File: src/rtl/serial_frame_deserializer_pkg.sv
// Shared types and defaults for the serial frame deserializer.
//   state_e        : framing state (hunt for sync / collect words)
//   Default*       : default sync pattern, word width and frame length
//   cnt_w()        : counter width helper, never narrower than one bit
package serial_frame_deserializer_pkg;

   typedef enum logic {
      StHunt,
      StCollect
   } state_e;

   localparam int unsigned DefaultWidth         = 8;
   localparam int unsigned DefaultSyncLen       = 4;
   localparam logic [3:0]  DefaultSync          = 4'b1011;
   localparam int unsigned DefaultWordsPerFrame = 2;

   function automatic int unsigned cnt_w(input int unsigned n);
      return (n <= 1) ? 1 : $clog2(n);
   endfunction

   localparam int unsigned DefaultBitCntW  = cnt_w(DefaultWidth);
   localparam int unsigned DefaultWordCntW = cnt_w(DefaultWordsPerFrame + 1);

endpackage

File: src/rtl/serial_frame_deserializer_if.sv
// Bundles the serial input, the word output handshake and the status flags.
//   master : producer of din/din_valid and consumer side (dout_ready, clear_ovf)
//   slave  : the deserializer itself
interface serial_frame_deserializer_if #(
   parameter int unsigned WIDTH = 8
);
   logic             din;
   logic             din_valid;
   logic             dout_ready;
   logic             clear_ovf;
   logic [WIDTH-1:0] dout;
   logic             dout_valid;
   logic             locked;
   logic             overflow;

   modport master (
      output din, din_valid, dout_ready, clear_ovf,
      input  dout, dout_valid, locked, overflow
   );

   modport slave (
      input  din, din_valid, dout_ready, clear_ovf,
      output dout, dout_valid, locked, overflow
   );
endinterface

File: src/rtl/serial_frame_deserializer_sync_pattern_detector.sv
// Sliding window over the incoming bit stream, compared against the sync pattern.
//   clk, rst  : clock, asynchronous active-high reset
//   din       : serial bit
//   din_valid : shift din into the window this edge
//   clear     : zero the window (wins over a shift)
//   match     : the window including the current bit equals SYNC
module serial_frame_deserializer_sync_pattern_detector
   import serial_frame_deserializer_pkg::*;
#(
   parameter int unsigned           SYNC_LEN = DefaultSyncLen,
   parameter logic [SYNC_LEN-1:0]   SYNC     = DefaultSync
) (
   input  logic clk,
   input  logic rst,
   input  logic din,
   input  logic din_valid,
   input  logic clear,
   output logic match
);

   logic [SYNC_LEN-1:0] window_q, window_d, shifted;

   // Match looks at the updated window so overlapping patterns are caught.
   always_comb begin
      shifted  = {window_q[SYNC_LEN-2:0], din};
      match    = din_valid && (shifted == SYNC);
      window_d = window_q;
      if (clear) begin
         window_d = '0;
      end else if (din_valid) begin
         window_d = shifted;
      end
   end

   always_ff @(posedge clk or posedge rst) begin
      if (rst) begin
         window_q <= '0;
      end else begin
         window_q <= window_d;
      end
   end

endmodule

File: src/rtl/serial_frame_deserializer.sv
// Hunts for a sync pattern in a serial stream, then assembles WORDS_PER_FRAME
// words of WIDTH bits MSB-first and offers each on a one-entry output register.
//   clk, rst : clock, asynchronous active-high reset
//   bus      : slave side of serial_frame_deserializer_if
//              (din, din_valid, dout_ready, clear_ovf -> dout, dout_valid,
//               locked, overflow)
module serial_frame_deserializer
   import serial_frame_deserializer_pkg::*;
#(
   parameter int unsigned         WIDTH           = DefaultWidth,
   parameter int unsigned         SYNC_LEN        = DefaultSyncLen,
   parameter logic [SYNC_LEN-1:0] SYNC            = DefaultSync,
   parameter int unsigned         WORDS_PER_FRAME = DefaultWordsPerFrame
) (
   input logic                          clk,
   input logic                          rst,
   serial_frame_deserializer_if.slave   bus
);

   localparam int unsigned BitCntW  = cnt_w(WIDTH);
   localparam int unsigned WordCntW = cnt_w(WORDS_PER_FRAME + 1);

   state_e              state_q, state_d;
   logic [WIDTH-1:0]    shreg_q, shreg_d;
   logic [BitCntW-1:0]  bit_cnt_q, bit_cnt_d;
   logic [WordCntW-1:0] word_cnt_q, word_cnt_d;
   logic [WIDTH-1:0]    dout_q, dout_d;
   logic                dout_valid_q, dout_valid_d;
   logic                locked_q, locked_d;
   logic                overflow_q, overflow_d;

   logic                hunt_valid;
   logic                match;
   logic                det_clear;
   logic                word_done;
   logic [WIDTH-1:0]    word;
   logic [WordCntW-1:0] word_cnt_inc;

   // The window only advances while hunting, so it stays zero through a frame.
   assign hunt_valid = bus.din_valid && (state_q == StHunt);

   serial_frame_deserializer_sync_pattern_detector #(
      .SYNC_LEN (SYNC_LEN),
      .SYNC     (SYNC)
   ) u_sync_det (
      .clk       (clk),
      .rst       (rst),
      .din       (bus.din),
      .din_valid (hunt_valid),
      .clear     (det_clear),
      .match     (match)
   );

   always_comb begin
      state_d      = state_q;
      shreg_d      = shreg_q;
      bit_cnt_d    = bit_cnt_q;
      word_cnt_d   = word_cnt_q;
      dout_d       = dout_q;
      dout_valid_d = dout_valid_q;
      overflow_d   = overflow_q;
      det_clear    = 1'b0;
      word_done    = 1'b0;
      word         = {shreg_q[WIDTH-2:0], bus.din};
      word_cnt_inc = word_cnt_q + 1'b1;

      unique case (state_q)
         StHunt: begin
            if (match) begin
               state_d    = StCollect;
               bit_cnt_d  = '0;
               word_cnt_d = '0;
               det_clear  = 1'b1;
            end
         end
         StCollect: begin
            if (bus.din_valid) begin
               shreg_d = word;
               if (bit_cnt_q == BitCntW'(WIDTH - 1)) begin
                  bit_cnt_d  = '0;
                  word_done  = 1'b1;
                  word_cnt_d = word_cnt_inc;
                  if (word_cnt_inc == WordCntW'(WORDS_PER_FRAME)) begin
                     state_d   = StHunt;
                     det_clear = 1'b1;
                  end
               end else begin
                  bit_cnt_d = bit_cnt_q + 1'b1;
               end
            end
         end
         default: state_d = StHunt;
      endcase

      // Clear first so a same-edge drop still sets the flag.
      if (bus.clear_ovf) begin
         overflow_d = 1'b0;
      end

      if (word_done) begin
         // A consumer taking the held word frees the slot on this same edge.
         if (!dout_valid_q || bus.dout_ready) begin
            dout_d       = word;
            dout_valid_d = 1'b1;
         end else begin
            overflow_d = 1'b1;
         end
      end else if (dout_valid_q && bus.dout_ready) begin
         dout_valid_d = 1'b0;
      end

      locked_d = (state_d == StCollect);
   end

   always_ff @(posedge clk or posedge rst) begin
      if (rst) begin
         state_q      <= StHunt;
         shreg_q      <= '0;
         bit_cnt_q    <= '0;
         word_cnt_q   <= '0;
         dout_q       <= '0;
         dout_valid_q <= 1'b0;
         locked_q     <= 1'b0;
         overflow_q   <= 1'b0;
      end else begin
         state_q      <= state_d;
         shreg_q      <= shreg_d;
         bit_cnt_q    <= bit_cnt_d;
         word_cnt_q   <= word_cnt_d;
         dout_q       <= dout_d;
         dout_valid_q <= dout_valid_d;
         locked_q     <= locked_d;
         overflow_q   <= overflow_d;
      end
   end

   assign bus.dout       = dout_q;
   assign bus.dout_valid = dout_valid_q;
   assign bus.locked     = locked_q;
   assign bus.overflow   = overflow_q;

endmodule

File: src/flat_wrapper.sv
// flat-port wrapper written by rule: the top's interface ports become plain ports
module serial_frame_deserializer_flat import serial_frame_deserializer_pkg::*;
#(
   parameter int unsigned         WIDTH           = DefaultWidth,
   parameter int unsigned         SYNC_LEN        = DefaultSyncLen,
   parameter logic [SYNC_LEN-1:0] SYNC            = DefaultSync,
   parameter int unsigned         WORDS_PER_FRAME = DefaultWordsPerFrame
)
  (clk, rst, bus_din, bus_din_valid, bus_dout_ready, bus_clear_ovf, bus_dout, bus_dout_valid, bus_locked, bus_overflow);
  serial_frame_deserializer_if #(.WIDTH(WIDTH)) bus_i ();
  input logic clk;
  input logic rst;
  input wire logic [$bits(bus_i.din)-1:0] bus_din;
  input wire logic [$bits(bus_i.din_valid)-1:0] bus_din_valid;
  input wire logic [$bits(bus_i.dout_ready)-1:0] bus_dout_ready;
  input wire logic [$bits(bus_i.clear_ovf)-1:0] bus_clear_ovf;
  output wire logic [$bits(bus_i.dout)-1:0] bus_dout;
  output wire logic [$bits(bus_i.dout_valid)-1:0] bus_dout_valid;
  output wire logic [$bits(bus_i.locked)-1:0] bus_locked;
  output wire logic [$bits(bus_i.overflow)-1:0] bus_overflow;
  assign bus_i.din = bus_din;
  assign bus_i.din_valid = bus_din_valid;
  assign bus_i.dout_ready = bus_dout_ready;
  assign bus_i.clear_ovf = bus_clear_ovf;
  assign bus_dout = bus_i.dout;
  assign bus_dout_valid = bus_i.dout_valid;
  assign bus_locked = bus_i.locked;
  assign bus_overflow = bus_i.overflow;
  serial_frame_deserializer #(.WIDTH(WIDTH), .SYNC_LEN(SYNC_LEN), .SYNC(SYNC), .WORDS_PER_FRAME(WORDS_PER_FRAME)) u_core (.clk(clk), .rst(rst), .bus(bus_i));
endmodule
File: config.mk
export PLATFORM = asap7
export DESIGN_NAME = serial_frame_deserializer_flat
export DESIGN_NICKNAME = d
export VERILOG_FILES = /design/src/rtl/serial_frame_deserializer_pkg.sv /design/src/rtl/serial_frame_deserializer_if.sv /design/src/rtl/serial_frame_deserializer_sync_pattern_detector.sv /design/src/rtl/serial_frame_deserializer.sv /design/src/flat_wrapper.sv
export SDC_FILE = /design/constraint.sdc
export NUM_CORES = 1
export LEC_CHECK = 0
export BUFFER_PORTS_ARGS = -buffer_cell BUFx2_ASAP7_75t_R
export CORE_MARGIN = 3
export CORE_UTILIZATION = 55
export CORNER = BC
export CTS_CLUSTER_SIZE = 28
export DETAILED_ROUTE_END_ITERATION = 10
export GPL_ROUTABILITY_DRIVEN = 0
export PLACE_DENSITY_LB_ADDON = 0.25
export SETUP_SLACK_MARGIN = 5.0
export SYNTH_ARGS = -nofsm -noshare
export SYNTH_HDL_FRONTEND = slang
export SYNTH_HIERARCHICAL = 1
export SYNTH_MINIMUM_KEEP_SIZE = 0
export SYNTH_SLANG_ARGS = --single-unit
File: constraint.sdc
# times in ps, capacitances in fF
create_clock -name clk -period 476 [get_ports clk]
set_input_delay 23.8 -clock clk [delete_from_list [all_inputs] [get_ports clk]]
set_output_delay 23.8 -clock clk [all_outputs]
set_load 1 [all_outputs]
File: asap7_excerpts/config.mk
# Excerpt of asap7/config.mk
# The design's config.mk overrides what is set with ?=.
export DONT_USE_CELLS          = *x1p*_ASAP7* *xp*_ASAP7*
export DONT_USE_CELLS          += SDF* ICG*
export IO_PLACER_H             ?= M4
export IO_PLACER_V             ?= M5
export PLACE_DENSITY ?= 0.60
export MIN_ROUTING_LAYER       ?= M2
export MIN_CLK_ROUTING_LAYER   ?= M4
export MAX_ROUTING_LAYER       ?= M7
File: asap7_excerpts/tech.lef
# Excerpt of asap7/lef/asap7_tech_1x_201209.lef
LAYER M1
  TYPE ROUTING ;
  DIRECTION VERTICAL ;
  PITCH 0.036 ;
  WIDTH 0.018 ;
END M1
LAYER M2
  TYPE ROUTING ;
  DIRECTION HORIZONTAL ;
  WIDTH 0.018 ;
  PITCH 0.045 0.036 ;
END M2
LAYER M3
  TYPE ROUTING ;
  DIRECTION VERTICAL ;
  PITCH 0.036 ;
  WIDTH 0.018 ;
END M3
LAYER M4
  TYPE ROUTING ;
  DIRECTION HORIZONTAL ;
  PITCH 0.048 ;
  WIDTH 0.024 ;
END M4
LAYER M5
  TYPE ROUTING ;
  DIRECTION VERTICAL ;
  PITCH 0.048 ;
  WIDTH 0.024 ;
END M5
LAYER M6
  TYPE ROUTING ;
  DIRECTION HORIZONTAL ;
  PITCH 0.064 ;
  WIDTH 0.032 ;
END M6
LAYER M7
  TYPE ROUTING ;
  DIRECTION VERTICAL ;
  PITCH 0.064 ;
  WIDTH 0.032 ;
  TYPE ROUTING ;
  DIRECTION VERTICAL ;
END M7
# Excerpt of asap7/lef/asap7sc7p5t_28_R_1x_220121a.lef
SITE asap7sc7p5t
  CLASS CORE ;
  SIZE 0.054 BY 0.270 ;
END asap7sc7p5t
File: asap7_excerpts/setRC.tcl
# Excerpt of asap7/setRC.tcl
# Resistance in kohm and capacitance in fF, per um of wire. Final timing uses extracted values instead.
set_layer_rc -layer M2 -resistance 4.62311E-02 -capacitance 1.84542E-01
set_layer_rc -layer M3 -resistance 3.63251E-02 -capacitance 1.53955E-01
set_layer_rc -layer M4 -resistance 2.03083E-02 -capacitance 1.89434E-01
set_layer_rc -layer M5 -resistance 1.93005E-02 -capacitance 1.71593E-01
set_layer_rc -layer M6 -resistance 1.18619E-02 -capacitance 1.76146E-01
set_layer_rc -layer M7 -resistance 1.25311E-02 -capacitance 1.47030E-01
set_wire_rc -signal -resistance 3.23151E-02 -capacitance 1.73323E-01
set_wire_rc -clock -resistance 5.13971E-02 -capacitance 1.44549E-01
File: asap7_excerpts/cells.lib
/* Excerpt of the cell library that the flow read, with its values unchanged. It holds, for a
   selection of cell families, the type with the most instances after synthesis of run 1. It also
   covers part of the worst setup path after layout of run 1. Some of that path's arcs have their
   delay table, in full. Of an arc's conditions, only those that set its delay on the path are kept.
   Further tables are examples, with their first few index points only. Units and nominal
   conditions, the same in each file, are given once. Other cells, attributes and tables are
   omitted. */
/* asap7/lib/NLDM/asap7sc7p5t_AO_RVT_FF_nldm_211120.lib.gz */
library (asap7sc7p5t_AO_RVT_FF_nldm_211120) {
  delay_model : table_lookup;
  capacitive_load_unit (1,ff);
  leakage_power_unit : "1pW";
  time_unit : "1ps";
  voltage_unit : "1V";
  input_threshold_pct_fall : 50;
  input_threshold_pct_rise : 50;
  nom_temperature : 0;
  nom_voltage : 0.77;
  output_threshold_pct_fall : 50;
  output_threshold_pct_rise : 50;
  slew_lower_threshold_pct_fall : 10;
  slew_lower_threshold_pct_rise : 10;
  slew_upper_threshold_pct_fall : 90;
  slew_upper_threshold_pct_rise : 90;
  operating_conditions (PVT_0P77V_0C) {
    process : 1;
    temperature : 0;
    voltage : 0.77;
  }
  cell (AOI21x1_ASAP7_75t_R) {
    area : 0.11664;
    leakage_power () {
      value : 80.7926;
    }
    pin (Y) {
      direction : output;
      function : "(!A1 * !B) + (!A2 * !B)";
    }
    pin (A1) {
      direction : input;
      capacitance : 1.23979;
    }
    pin (A2) {
      direction : input;
      capacitance : 1.08977;
    }
    pin (B) {
      direction : input;
      capacitance : 1.24162;
    }
  }
}
/* asap7/lib/NLDM/asap7sc7p5t_INVBUF_RVT_FF_nldm_220122.lib.gz */
library (asap7sc7p5t_INVBUF_RVT_FF_nldm_211120) {
  cell (INVx1_ASAP7_75t_R) {
    area : 0.04374;
    leakage_power () {
      value : 32.6162;
    }
    pin (Y) {
      direction : output;
      function : "!A";
    }
    pin (A) {
      direction : input;
      capacitance : 0.683716;
    }
  }
}
/* asap7/lib/NLDM/asap7sc7p5t_OA_RVT_FF_nldm_211120.lib.gz */
library (asap7sc7p5t_OA_RVT_FF_nldm_211120) {
  lu_table_template (delay_template_7x7_x1) {
    variable_1 : input_net_transition;
    variable_2 : total_output_net_capacitance;
  }
  cell (OA211x2_ASAP7_75t_R) {
    area : 0.11664;
    pin (Y) {
      direction : output;
      function : "(A1 * B * C) + (A2 * B * C)";
      timing () {
        related_pin : "C";
        timing_sense : positive_unate;
        timing_type : combinational;
        when : "(A1 * A2 * B)";
        cell_fall (delay_template_7x7_x1) {
          index_1 ("5, 10, 20, 40, 80, 160, 320");
          index_2 ("1.44, 2.88, 5.76, 11.52, 23.04, 46.08, 92.16");
          values ( \
            "27.1437, 30.0481, 34.6625, 42.3958, 56.3538, 83.3534, 137.074", \
            "28.6706, 31.5883, 36.2155, 43.9349, 57.895, 84.929, 138.605", \
            "31.9513, 34.8739, 39.486, 47.2416, 61.2327, 88.2592, 141.959", \
            "39.046, 41.9706, 46.5695, 54.2892, 68.2576, 95.2904, 148.977", \
            "51.105, 54.2167, 59.0118, 66.8086, 80.8461, 107.709, 161.442", \
            "68.6112, 72.0345, 77.2663, 85.5249, 99.8177, 126.838, 180.398", \
            "94.7547, 98.6063, 104.514, 113.382, 128.08, 155.176, 208.584" \
          );
        }
      }
    }
    pin (A1) {
      direction : input;
      capacitance : 0.541166;
    }
    pin (A2) {
      direction : input;
      capacitance : 0.570419;
    }
    pin (B) {
      direction : input;
      capacitance : 0.437017;
    }
    pin (C) {
      direction : input;
      capacitance : 0.447261;
    }
  }
  cell (OA21x2_ASAP7_75t_R) {
    area : 0.10206;
    leakage_power () {
      value : 118.393;
    }
    pin (Y) {
      direction : output;
      function : "(A1 * B) + (A2 * B)";
    }
    pin (A1) {
      direction : input;
      capacitance : 0.618357;
    }
    pin (A2) {
      direction : input;
      capacitance : 0.64849;
    }
    pin (B) {
      direction : input;
      capacitance : 0.636321;
    }
  }
}
/* asap7/lib/NLDM/asap7sc7p5t_SIMPLE_RVT_FF_nldm_211120.lib.gz */
library (asap7sc7p5t_SIMPLE_RVT_FF_nldm_250407) {
  lu_table_template (delay_template_7x7) {
    variable_1 : input_net_transition;
    variable_2 : total_output_net_capacitance;
  }
  cell (OR5x1_ASAP7_75t_R) {
    area : 0.11664;
    pin (Y) {
      direction : output;
      function : "(A) + (B) + (C) + (D) + (E)";
      timing () {
        related_pin : "B";
        timing_sense : positive_unate;
        timing_type : combinational;
        cell_fall (delay_template_7x7) {
          index_1 ("5, 10, 20, 40, 80, 160, 320");
          index_2 ("0.72, 1.44, 2.88, 5.76, 11.52, 23.04, 46.08");
          values ( \
            "27.619, 30.7983, 35.9428, 44.4365, 59.1657, 86.4458, 139.865", \
            "28.5754, 31.7457, 36.8997, 45.3924, 60.125, 87.4072, 140.828", \
            "30.6456, 33.8186, 38.9584, 47.469, 62.2066, 89.4968, 142.914", \
            "34.6986, 37.9151, 43.0967, 51.6327, 66.4131, 93.7311, 147.138", \
            "40.9411, 44.2135, 49.5397, 58.2588, 73.3213, 100.796, 154.209", \
            "51.028, 54.4637, 59.9284, 68.7626, 83.8118, 111.597, 165.28", \
            "67.393, 71.1619, 77.0051, 86.16, 101.471, 129.184, 182.915" \
          );
        }
      }
    }
    pin (A) {
      direction : input;
      capacitance : 0.56734;
    }
    pin (B) {
      direction : input;
      capacitance : 0.522478;
    }
    pin (C) {
      direction : input;
      capacitance : 0.520474;
    }
    pin (D) {
      direction : input;
      capacitance : 0.52088;
    }
    pin (E) {
      direction : input;
      capacitance : 0.561649;
    }
  }
}
/* asap7/lib/NLDM/asap7sc7p5t_SEQ_RVT_FF_nldm_220123.lib */
library (asap7sc7p5t_SEQ_RVT_FF_nldm_220123) {
  lu_table_template (delay_template_7x7) {
    variable_1 : input_net_transition;
    variable_2 : total_output_net_capacitance;
  }
  power_lut_template (passive_power_template_7x1) {
    variable_1 : input_transition_time;
  }
  cell (DFFASRHQNx1_ASAP7_75t_R) {
    area : 0.37908;
    leakage_power () {
      value : 190.671;
    }
    pin (QN) {
      direction : output;
      function : "IQN";
      timing () {
        related_pin : "CLK";
        timing_sense : non_unate;
        timing_type : rising_edge;
        cell_fall (delay_template_7x7) {
          index_1 ("5, 10, 20, 40, 80, 160, 320");
          index_2 ("0.72, 1.44, 2.88, 5.76, 11.52, 23.04, 46.08");
          values ( \
            "36.5224, 40.4407, 46.7566, 56.3899, 71.9257, 99.6584, 153.253", \
            "38.0546, 41.9779, 48.2945, 57.9249, 73.4601, 101.169, 154.744", \
            "40.8568, 44.7739, 51.0991, 60.73, 76.2625, 103.966, 157.508", \
            "45.0069, 48.9207, 55.2367, 64.8754, 80.4174, 108.155, 161.747", \
            "50.5199, 54.4289, 60.7485, 70.3828, 85.9414, 113.695, 167.257", \
            "57.7569, 61.6462, 67.9493, 77.5765, 93.1119, 120.851, 174.49", \
            "66.8251, 70.6945, 76.9778, 86.5942, 102.135, 129.85, 183.41" \
          );
        }
      }
    }
    pin (CLK) {
      direction : input;
      capacitance : 0.503152;
      internal_power () {
        when : "(!D * !RESETN * !SETN * !QN)";
        rise_power (passive_power_template_7x1) {
          index_1 ("5, 10, 20");
          values ( \
            "0.3345, 0.32966, 0.324972" \
          );
        }
      }
    }
    pin (D) {
      direction : input;
      capacitance : 0.623429;
    }
    pin (RESETN) {
      direction : input;
      capacitance : 0.802909;
    }
    pin (SETN) {
      direction : input;
      capacitance : 1.16446;
    }
    ff (IQN,IQNN) {
      clear : "!SETN";
      clocked_on : "CLK";
      next_state : "!D";
      preset : "!RESETN";
    }
  }
}
# Use of the excerpt's cells after synthesis of run 1
# synth_cell_usage
cell_type	count	total_area_um2
DFFASRHQNx1	26	9.856
INVx1	25	1.094
AOI21x1	15	1.750
OA21x2	11	1.123
OA211x2	3	0.350
OR5x1	1	0.117
other types (19)	42	4.024
all cells	123	18.312

# Cell delays on the worst setup path of the routed design of run 1
# With extracted wires. A load is pins plus wire; the timer also models wire resistance, so a delay can differ from the table's value at that load.
# layout_launch
path_type	flip-flop to flip-flop
launch_clk_at_ps	36.2
# layout_path_arcs
cell_type	pins	edges	wire_delay_in_ps	input_transition_ps	fanout	load_cap_fF	cell_delay_ps	t_out_ps
DFFASRHQNx1	CLK->QN	rise->fall	0.0	29.9	9	6.86	65.5	101.7
OR5x1	B->Y	fall->fall	0.3	47.4	12	10.82	64.5	166.4
OR3x1	C->Y	fall->fall	2.4	66.0	3	3.53	36.3	205.1
OAI21x1	B->Y	fall->rise	0.2	23.8	1	0.70	7.9	213.2
INVx1	A->Y	rise->fall	0.0	21.5	3	1.72	11.1	224.4
OA211x2	C->Y	fall->fall	0.1	13.9	1	0.81	28.7	253.2
# layout_path_end
arrival_time_ps	253.2
required_time_ps	512.6
slack_ps	259.4

==> flow_metrics.py, run 1 <==
metrics = {
    "status": {
        "status": "completed",
    },
    "drt": {
        "wl_um": 305,
        "dr.first_iter.drc_count": 14,
        "vias": 1197,
        "via_per_inst": 5.783,
        "route.detailed.drc": 0,
        "wl_per_cell_um": 1.473,
        "first_pass_iters": 2,
        "antenna_left": 0,
    },
    "synthesis": {
        "seq_area_frac_synth": 0.5382,
        "yosysUniqueCellTypes": 25,
        "synth-seq-cells": 26,
        "synth_area_per_cell_um2": 0.1489,
        "syn_area_um2": 18.31,
        "synth_warnings": 34,
        "ys_dominant_reg_cell": "DFFASRHQNx1",
        "syn_inst": 123,
        "async_flop_share": 1.000,
    },
    "global_routing": {
        "grt_overflow": 0,
        "grt_pass1_wl_um": 500,
        "grtUsageTotal": 0.02768,
        "grt_max_degree": 24,
        "grt_pass1_vias": 1065,
    },
    "critical_path": {
        "critPathKind": "flip-flop to flip-flop",
        "critPathLaunchType": "flip-flop",
        "arrival_ps": 253,
        "cp_max_fo": 12,
        "path_cells": "OR5x1 > OR3x1 > OAI21x1 > INVx1 > OA211x2",
        "end_kind": "flip-flop",
        "cp_num_buf_inv": 1,
        "crit_family": "simple AND/OR/NAND/NOR gates",
        "slowest_delay_ps": 65,
        "slowest_stage": "DFFASRHQNx1",
        "worstPathRequired_ps": 513,
    },
    "floorplan": {
        "die_area_um2": 138.5,
        "rows": 20,
        "die_x_um": 11.77,
        "ios": 17,
        "fp.dieH_um": 11.77,
        "coreArea_um2": 30.91,
        "start_util": 0.5924,
    },
    "placed_design": {
        "pre_cts_slack_ps": 261.6,
        "portBuffers": 16,
        "hpwl_um": 247.5,
        "dp_cells": 199,
    },
    "finish": {
        "fillCellCount": 158,
        "diodes": 0,
        "utilization": 0.7118,
        "layout-drive-gt1-share": 0.2635,
        "nNetsFinal": 174,
        "area_delta_synth_final_pct": 20.15,
        "instances_no_fill": 207,
        "final_cell_mix": "DFFASRHQNx1 (26), TIEHIx1 (26), INVx1 (25), BUFx2 (23), AOI21x1 (15)",
    },
    "timing": {
        "setup_viol": 0,
        "skew_ps": 3.173,
        "worst_slack_ps": 259.4,
        "relSlewSlack": 0.5709,
        "finalCritPeriodShare": 0.4551,
        "post-route-min-period_ps": 216.6,
        "final.setup.tns_ps": 0,
        "drv_slew": 0,
        "worst_pin_slew_ps": 137.3,
        "timing.fmax_mhz": 4616,
        "rsz0062_at_grt": "no",
        "hold_violations": 0,
    },
    "power_and_ir_drop": {
        "leakage_uw": 0.01050,
        "p_per_area_nw_per_um2": 14600,
        "total_power_uw": 321.3,
        "irDropWorstVdd_mv": 7.170,
    },
    "worst_hold_path": {
        "hold_class": "primary input to flip-flop",
    },
    "clock_tree": {
        "cts_setup_buffers": 0,
        "clkSinkCount": 26,
        "cts_tree": "done",
        "cts-root-buf": "BUFx2",
        "cts_buffers": 3,
        "cts_resized": 0,
        "clk_latency_ps": 36,
        "hold_buffers": 4,
        "clk_pin_slew_ps": 30,
        "htree_levels": 1,
        "clock_path_buffers": 2,
    },
    "job": {
        "drv_cap": 0,
    },
}
report_power, final:
group	internal (uW)	switching, uW	total (uW)	leakage, uW
sequential	126	32.6	159	0.00313
combinational	61.8	59.0	121	0.00709
clock	18.1	23.3	41.4	0.000283
total	206	115	321	0.0105
synthesized netlist by cell type (2+ instances only):
library cell / number / area [um^2]
AND2x2: 3 / 0.2624
AND3x1: 7 / 0.6124
AO21x1: 4 / 0.3499
AOI21x1: 15 / 1.750
BUFx2: 2 / 0.1458
DFFASRHQNx1: 26 / 9.856
INVx1: 25 / 1.094
NAND2x1: 6 / 0.5249
NOR2x1: 3 / 0.2624
OA211x2: 3 / 0.3499
OA21x2: 11 / 1.123
OAI21x1: 2 / 0.2333
OR3x1: 3 / 0.2624
TIEHIx1: 2 / 0.08748
cell type report:
class	instances	area (um^2)	area share
repair buffers	20	1.458	0.06627
tie cells	26	1.137	0.05169
multi-input cells	66	6.896	0.3135
clock buffers	4	0.3937	0.01789
inverters	25	1.094	0.04970
well taps	40	1.166	0.05302
flip-flops and latches	26	9.856	0.4480
through the flow:
stage	hold slack, ps	cell area [um^2]
after floorplan	14.52	19.36
after global placement	29.29	21.32
after detailed placement	30.17	21.32
after CTS	2.096	22.00
after global routing	0.9094	22.00
final	2.551	22.00
final timing paths:
kind	from	endpoint	slack, ps	cells past startpoint
max in group asynchronous	rst	u_core/word_cnt_q[0]	421	3
max reg2reg	u_core/bus.locked	u_core/u_sync_det/window_q[2]	259	5
max	u_core/bus.locked	u_core/u_sync_det/window_q[2]	259	5
min	bus_din	u_core/shreg_q[0]	3	2
min reg2reg	u_core/bus.overflow	u_core/bus.overflow	39	1
min in group asynchronous	rst	u_core/u_sync_det/window_q[0]	6	4
sequential cells by signal (all words and copies together), names as in the netlist:
name / flops
u_core/u_sync_det/window_q: 3
u_core/word_cnt_q: 2
u_core/bus.overflow: 1
u_core/bus.locked: 1
u_core/bus.dout_valid: 1
u_core/bus.dout: 8
u_core/shreg_q: 7
u_core/bit_cnt_q: 3
layer usage:
| metal | wire [um] | GRT usage | up-vias | part of all wire |
|---|---|---|---|---|
| M1 | - | - | 464 | - |
| M2 | 109 | 0.05873 | 639 | 0.36 |
| M3 | 149 | 0.05283 | 77 | 0.49 |
| M4 | 31 | 0.01219 | 17 | 0.10 |
| M5 | 14 | 0.01178 | 0 | 0.046 |
| M6 | 0 | 0 | 0 | 0 |
| M7 | 0 | 0 | - | 0 |
worst register-to-register path, stage by stage (launching register included):
cell,delay (ps)
DFFASRHQNx1,65
OR5x1,65
OR3x1,39
OAI21x1,8
INVx1,11
OA211x2,29
cells by family (layout without fill, tap and decap cells):
group,after synthesis,count (layout),share of synthesized area
compound gates,38,38,0.2301
other cells,2,26,0.004777
flops,26,26,0.5382
xor+xnor,1,1,0.008758
simple gates,27,27,0.1377
buf+inv,29,49,0.08041
Power figures use the tool's default switching activity.
==> run 2, diff against run 1 <==
Settings changed: ABC_AREA from default to 1, CORE_UTILIZATION 55 to 53.
Clock period 476 ps to 180 ps, I/O delays scaled along.
==> flow_metrics.py, run 2 <==
metrics = {
    "worst_hold_path": {
        "min_path_cells": 4,
        "hold_end": "u_core/bus.dout[0]",
        "hold_start": "bus_din",
        "hold_class": "primary input to flip-flop",
    },
    "floorplan": {
        "start_util": 0.5697,
        "fp.dieH_um": 12.32,
        "die_x_um": 12.32,
        "die_area_um2": 151.9,
        "coreArea_um2": 37.21,
        "ios": 17,
        "rows": 22,
    },
    "finish": {
        "instances_no_fill": 257,
        "final_cell_mix": "INVx1 (31), BUFx2 (29), NAND2x1 (27), DFFASRHQNx1 (26), TIEHIx1 (26)",
        "layout_commonest_cell": "INVx1",
        "multi_input_area_um2": 9.142,
        "regArea_um2": 9.856,
        "diodes": 0,
        "area_delta_synth_final_pct": 23.87,
        "largest_register_ffs": 8,
        "utilization": 0.7057,
        "fillCellCount": 192,
        "nNetsFinal": 220,
        "layout-drive-gt1-share": 0.2535,
    },
    "timing": {
        "drv_slew": 0,
        "setup_viol": 0,
        "worst_slack_ps": 13.01,
        "skew_ps": 3.131,
        "rsz0062_at_grt": "no",
        "post-route-min-period_ps": 167.0,
        "worst_pin_slew_ps": 138.2,
        "hold_violations": 0,
        "finalCritPeriodShare": 0.9277,
        "timing.fmax_mhz": 5988,
        "relSlewSlack": 0.5682,
    },
    "global_routing": {
        "busiest_layer": "M3",
        "grt_pass1_wl_um": 590,
        "use_m2": 0.06064,
        "grt_overflow": 0,
        "grt_pass1_vias": 1320,
        "grt_max_degree": 24,
        "grt_util_m4": 0.01052,
        "grtUsageTotal": 0.02923,
        "use_m3": 0.06075,
    },
    "synthesis": {
        "synth.area.top_cells": "DFFASRHQNx1 (46%), NAND2x1 (12%), INVx1 (6.6%), NAND3x1 (6.1%), NOR2x1 (5.0%)",
        "yosysTopAreaCell": "DFFASRHQNx1",
        "seq_area_frac_synth": 0.4649,
        "synth_area_per_cell_um2": 0.1386,
        "syn_inst": 153,
        "syn_area_um2": 21.20,
        "async_flop_share": 1.000,
        "synth_comb_area_leader": "simple AND/OR/NAND/NOR gates",
        "synth_fa_ha_area_frac": 0,
        "yosysUniqueCellTypes": 23,
        "synth.top_cells.by_count": "INVx1 (32), NAND2x1 (28), DFFASRHQNx1 (26)",
        "synth-xor-area-share": 0,
        "ys_dominant_reg_cell": "DFFASRHQNx1",
        "synth-seq-cells": 26,
        "yosys.area_share.simple": 0.2820,
        "synth_warnings": 34,
        "synth_most_common_cell": "INVx1",
        "yosysTopAreaCellShare": 0.4649,
        "synth_compound_gate_area_share": 0.1362,
    },
    "clock_tree": {
        "clkSinkCount": 26,
        "cts-root-buf": "BUFx2",
        "htree_levels": 1,
        "clock_path_buffers": 2,
        "cts_buffers": 3,
        "cts_tree": "done",
        "clk_latency_ps": 37,
        "clk_pin_slew_ps": 32,
    },
    "drt": {
        "first_pass_iters": 2,
        "wl_um": 351,
        "dr.first_iter.drc_count": 50,
        "antenna_left": 0,
        "route.detailed.drc": 0,
        "via_per_inst": 5.276,
        "vias": 1356,
        "wl_per_cell_um": 1.366,
    },
    "power_and_ir_drop": {
        "leakage_uw": 0.01275,
        "irDropWorstVdd_mv": 9.922,
        "total_power_uw": 942.6,
        "p_per_area_nw_per_um2": 35900,
    },
    "critical_path": {
        "critPathKind": "flip-flop to flip-flop",
        "arrival_ps": 194,
        "path_cells": "NOR2x1 > NAND2x2 > NOR2x1 > NAND2x1 > INVx2 > AO21x2 > BUFx3 > AOI21x1",
        "rr_startpoint": "u_core/u_sync_det/window_q[2]",
        "critPathLaunchType": "flip-flop",
        "end_kind": "flip-flop",
        "rr_worst_depth": 8,
        "worstPathRequired_ps": 207,
        "cp_max_fo": 3,
        "reg2reg_slack_ps": 13,
        "r2r_end": "u_core/u_sync_det/window_q[1]",
        "slowest_stage": "DFFASRHQNx1",
        "slowest_delay_ps": 48,
        "crit_top_cell": "NOR2x1",
    },
    "placed_design": {
        "pre_cts_slack_ps": 0.6711,
        "portBuffers": 16,
        "hpwl_um": 278,
        "dp_cells": 239,
    },
    "job": {
        "drv_cap": 0,
    },
    "status": {
        "status": "completed",
    },
}
run 2: cell families after synthesis:
logic type | count (synthesis)
AO/OA/AOI/OAI | 27
AND/OR/NAND/NOR | 58
other | 2
buffers and inverters | 40
flip-flops | 26
run 2: worst max path at each step:
stage	startpoint	to	slack, ps	cells past startpoint
6_report	u_core/u_sync_det/window_q[2]	u_core/u_sync_det/window_q[1]	13	8
5_1_grt	u_core/u_sync_det/window_q[2]	u_core/u_sync_det/window_q[1]	6	8
4_1_cts	u_core/bus.locked	u_core/bit_cnt_q[2]	5	5
3_5_place_dp	u_core/bus.locked	u_core/bit_cnt_q[2]	0.7	5
3_3_place_gp	u_core/bus.locked	u_core/bit_cnt_q[2]	3	5
2_1_floorplan	u_core/bus.locked	u_core/u_sync_det/window_q[2]	-15	11
run 2: cell type report:
type                       instances  area share
clock buffer                       4     0.01499
tap                               44     0.04886
timing repair buffer              36      0.1077
tie                               26     0.04331
multi-input combinational         86      0.3481
inverter                          35     0.06163
sequential                        26      0.3753
run 2: per-layer routing:
layer,wire (um),vias to the layer above
M7,0,-
M6,0,0
M5,15,0
M4,26,14
M3,180,63
M2,130,727
M1,-,552
run 2: where the power goes:
group	leakage, uW	internal [uW]	switching, uW
clock	0.000283	48.0	65.5
sequential	0.00285	320	61.3
combinational	0.00962	190	258
total	0.0128	558	385
run 2: worst max-delay path: cells and delay by family, from the launching register on:
| family | cells | cell delay (ps) |
|---|---|---|
| compound gates | 2 | 30 |
| buf+inv | 2 | 26 |
| flops | 1 | 48 |
| simple gates | 4 | 51 |
run 2: through the flow:
stage               hold slack [ps]  setup TNS [ps]  area (um^2)
finish                        1.466               0        26.26
global route                  1.333               0        26.26
CTS                           1.815               0        26.11
detailed placement            16.24               0        24.67
global placement              15.80               0        24.67
floorplan                   -0.2813          -16.66        22.39
run 2: what timing repair did:
item                                    in CTS  in global routing
hold buffers                                10                  0
resized for setup                            1                  2
gates cloned                                 1                  0
pin swaps                                    1                  1
setup buffers                                2                  1
endpoints found under the hold margin        8                  0
endpoints found under the setup margin       9                 13
==> run 3, diff against run 2 <==
Settings changed: CTS_BUF_LIST from default to BUFx16f_ASAP7_75t_R.
==> flow_metrics.py, run 3 (synthesis results as in run 2) <==
metrics = {
    "job": {
        "drv_cap": 0,
    },
    "drt": {
        "wl_per_cell_um": 1.408,
        "first_pass_iters": 2,
        "route.detailed.drc": 0,
        "via_per_inst": 5.332,
        "dr.first_iter.drc_count": 58,
        "vias": 1333,
        "wl_um": 352,
        "antenna_left": 0,
    },
    "finish": {
        "layout_commonest_cell": "INVx1",
        "final_cell_mix": "INVx1 (31), NAND2x1 (27), DFFASRHQNx1 (26), TIEHIx1 (26), BUFx2 (21)",
        "nNetsFinal": 213,
        "diodes": 0,
        "regArea_um2": 9.856,
        "utilization": 0.7073,
        "largest_register_ffs": 8,
        "multi_input_area_um2": 9.142,
        "fillCellCount": 179,
        "area_delta_synth_final_pct": 24.14,
        "layout-drive-gt1-share": 0.2282,
    },
    "timing": {
        "post-route-min-period_ps": 167.0,
        "skew_ps": 1.924,
        "finalCritPeriodShare": 0.9279,
        "hold_violations": 0,
        "final.setup.tns_ps": 0,
        "timing.fmax_mhz": 5987,
        "relSlewSlack": 0.5708,
        "drv_slew": 0,
        "rsz0062_at_grt": "no",
        "whs_ps": 3.665,
        "worst_pin_slew_ps": 137.3,
        "setup_viol": 0,
    },
    "status": {
        "status": "completed",
    },
    "floorplan": {
        "die_x_um": 12.32,
        "start_util": 0.5697,
        "die_area_um2": 151.9,
        "rows": 22,
        "fp.dieH_um": 12.32,
        "ios": 17,
        "coreArea_um2": 37.21,
    },
    "clock_tree": {
        "cts_tree": "done",
        "clock_path_buffers": 2,
        "clkSinkCount": 26,
        "clk_pin_slew_ps": 10,
        "cts-root-buf": "BUFx16f",
        "cts_buffers": 3,
        "htree_levels": 1,
        "clk_latency_ps": 29,
    },
    "critical_path": {
        "worstPathRequired_ps": 196,
        "critPathKind": "flip-flop to flip-flop",
        "slowest_stage": "DFFASRHQNx1",
        "path_cells": "NOR2x1 > NAND2x2 > NOR2x1 > NAND2x1 > INVx2 > AO21x2 > BUFx3 > AOI21x1",
        "critPathLaunchType": "flip-flop",
        "crit_top_cell": "NOR2x1",
        "arrival_ps": 183,
        "cp_max_fo": 3,
        "slowest_delay_ps": 45,
        "end_kind": "flip-flop",
    },
    "global_routing": {
        "grt_max_degree": 24,
        "grtUsageTotal": 0.02909,
        "grt_pass1_wl_um": 583,
        "grt_overflow": 0,
        "grt_pass1_vias": 1299,
    },
    "power_and_ir_drop": {
        "total_power_uw": 1055,
        "intPower_uw": 657.9,
        "combPwrFrac": 0.413,
        "switching_share": 0.3763,
        "leakage_uw": 0.01302,
        "p_per_area_nw_per_um2": 40080,
        "p_clk_frac": 0.222,
        "irDropWorstVdd_mv": 13.51,
        "switchingPower_uw": 396.9,
        "seqPwrFrac": 0.365,
    },
    "worst_hold_path": {
        "hold_class": "primary input to async pin",
    },
    "placed_design": {
        "portBuffers": 16,
        "hpwl_um": 278,
    },
}
[run 3: cell count changes in the layout (fill, tap and decap cells not counted)]
cell and delta:
BUFx8 -1, BUFx2 -8, BUFx3 -2, BUFx6f -1
BUFx4f +1, INVx2 +1, BUFx16f +3
[run 3: cell type report]
cell class / count / area share
Tap cell: 44 / 0.04875
Tie cell: 26 / 0.04321
Clock buffer: 3 / 0.03657
Timing Repair Buffer: 29 / 0.08587
Inverter: 35 / 0.06150
Multi-Input combinational cell: 86 / 0.3474
Clock inverter: 1 / 0.002216
Sequential cell: 26 / 0.3745
[run 3: what timing repair did]
action | 4_1_cts | 5_1_grt
setup endpoints to repair | 9 | 11
setup buffers | 1 | 0
hold buffers | 5 | 0
cloned | 0 | 1
gates resized for setup | 0 | 2
pin swaps | 1 | 1
hold endpoints to repair | 5 | 0
[run 3: routing by layer]
metal | wire, um | vias up | global-route usage | part of all wire
M1 | - | 538 | - | -
M5 | 13 | 0 | 0.008556 | 0.037
M6 | 0 | 0 | 0 | 0
M7 | 0 | - | 0 | 0
M3 | 177 | 66 | 0.06075 | 0.50
M2 | 131 | 716 | 0.06017 | 0.37
M4 | 30 | 13 | 0.01130 | 0.085
[run 3: critical path, delay by kind of cell (launching register included)]
| family | cells | cell delay (ps) |
|---|---|---|
| AO/OA/AOI/OAI | 2 | 30 |
| buffers and inverters | 2 | 25 |
| flip-flops | 1 | 45 |
| AND/OR/NAND/NOR | 4 | 52 |
[run 3: through the flow]
stage / instance area [um^2] / cells / worst slack, ps
after floorplan: 22.39 / 177 / -15.19
after global routing: 26.32 / 250 / 5.258
after global placement: 24.67 / 239 / 3.192
after CTS: 26.14 / 249 / 2.602
final: 26.32 / 250 / 12.97
after detailed placement: 24.67 / 239 / 0.6711
[run 3: power groups by stage]
stage	registers [uW]	logic (uW)	clock network, uW
2_1_floorplan	386	371	0
3_3_place_gp	386	426	0
3_5_place_dp	389	431	0
4_1_cts	386	436	234
5_1_grt	390	463	241
6_report	385	436	234
[run 3: final timing paths]
kind | cells after the start | slack [ps] | to | start
setup / recovery | 8 | 13 | u_core/u_sync_det/window_q[1] | u_core/u_sync_det/window_q[2]
hold / removal | 4 | 4 | u_core/u_sync_det/window_q[0] | rst
setup reg to reg | 8 | 13 | u_core/u_sync_det/window_q[1] | u_core/u_sync_det/window_q[2]
hold reg to reg | 1 | 40 | u_core/bus.overflow | u_core/bus.overflow
max in group asynchronous | 3 | 131 | u_core/bus.dout[3] | rst
min in group clk | 3 | 7 | u_core/bit_cnt_q[0] | bus_din_valid
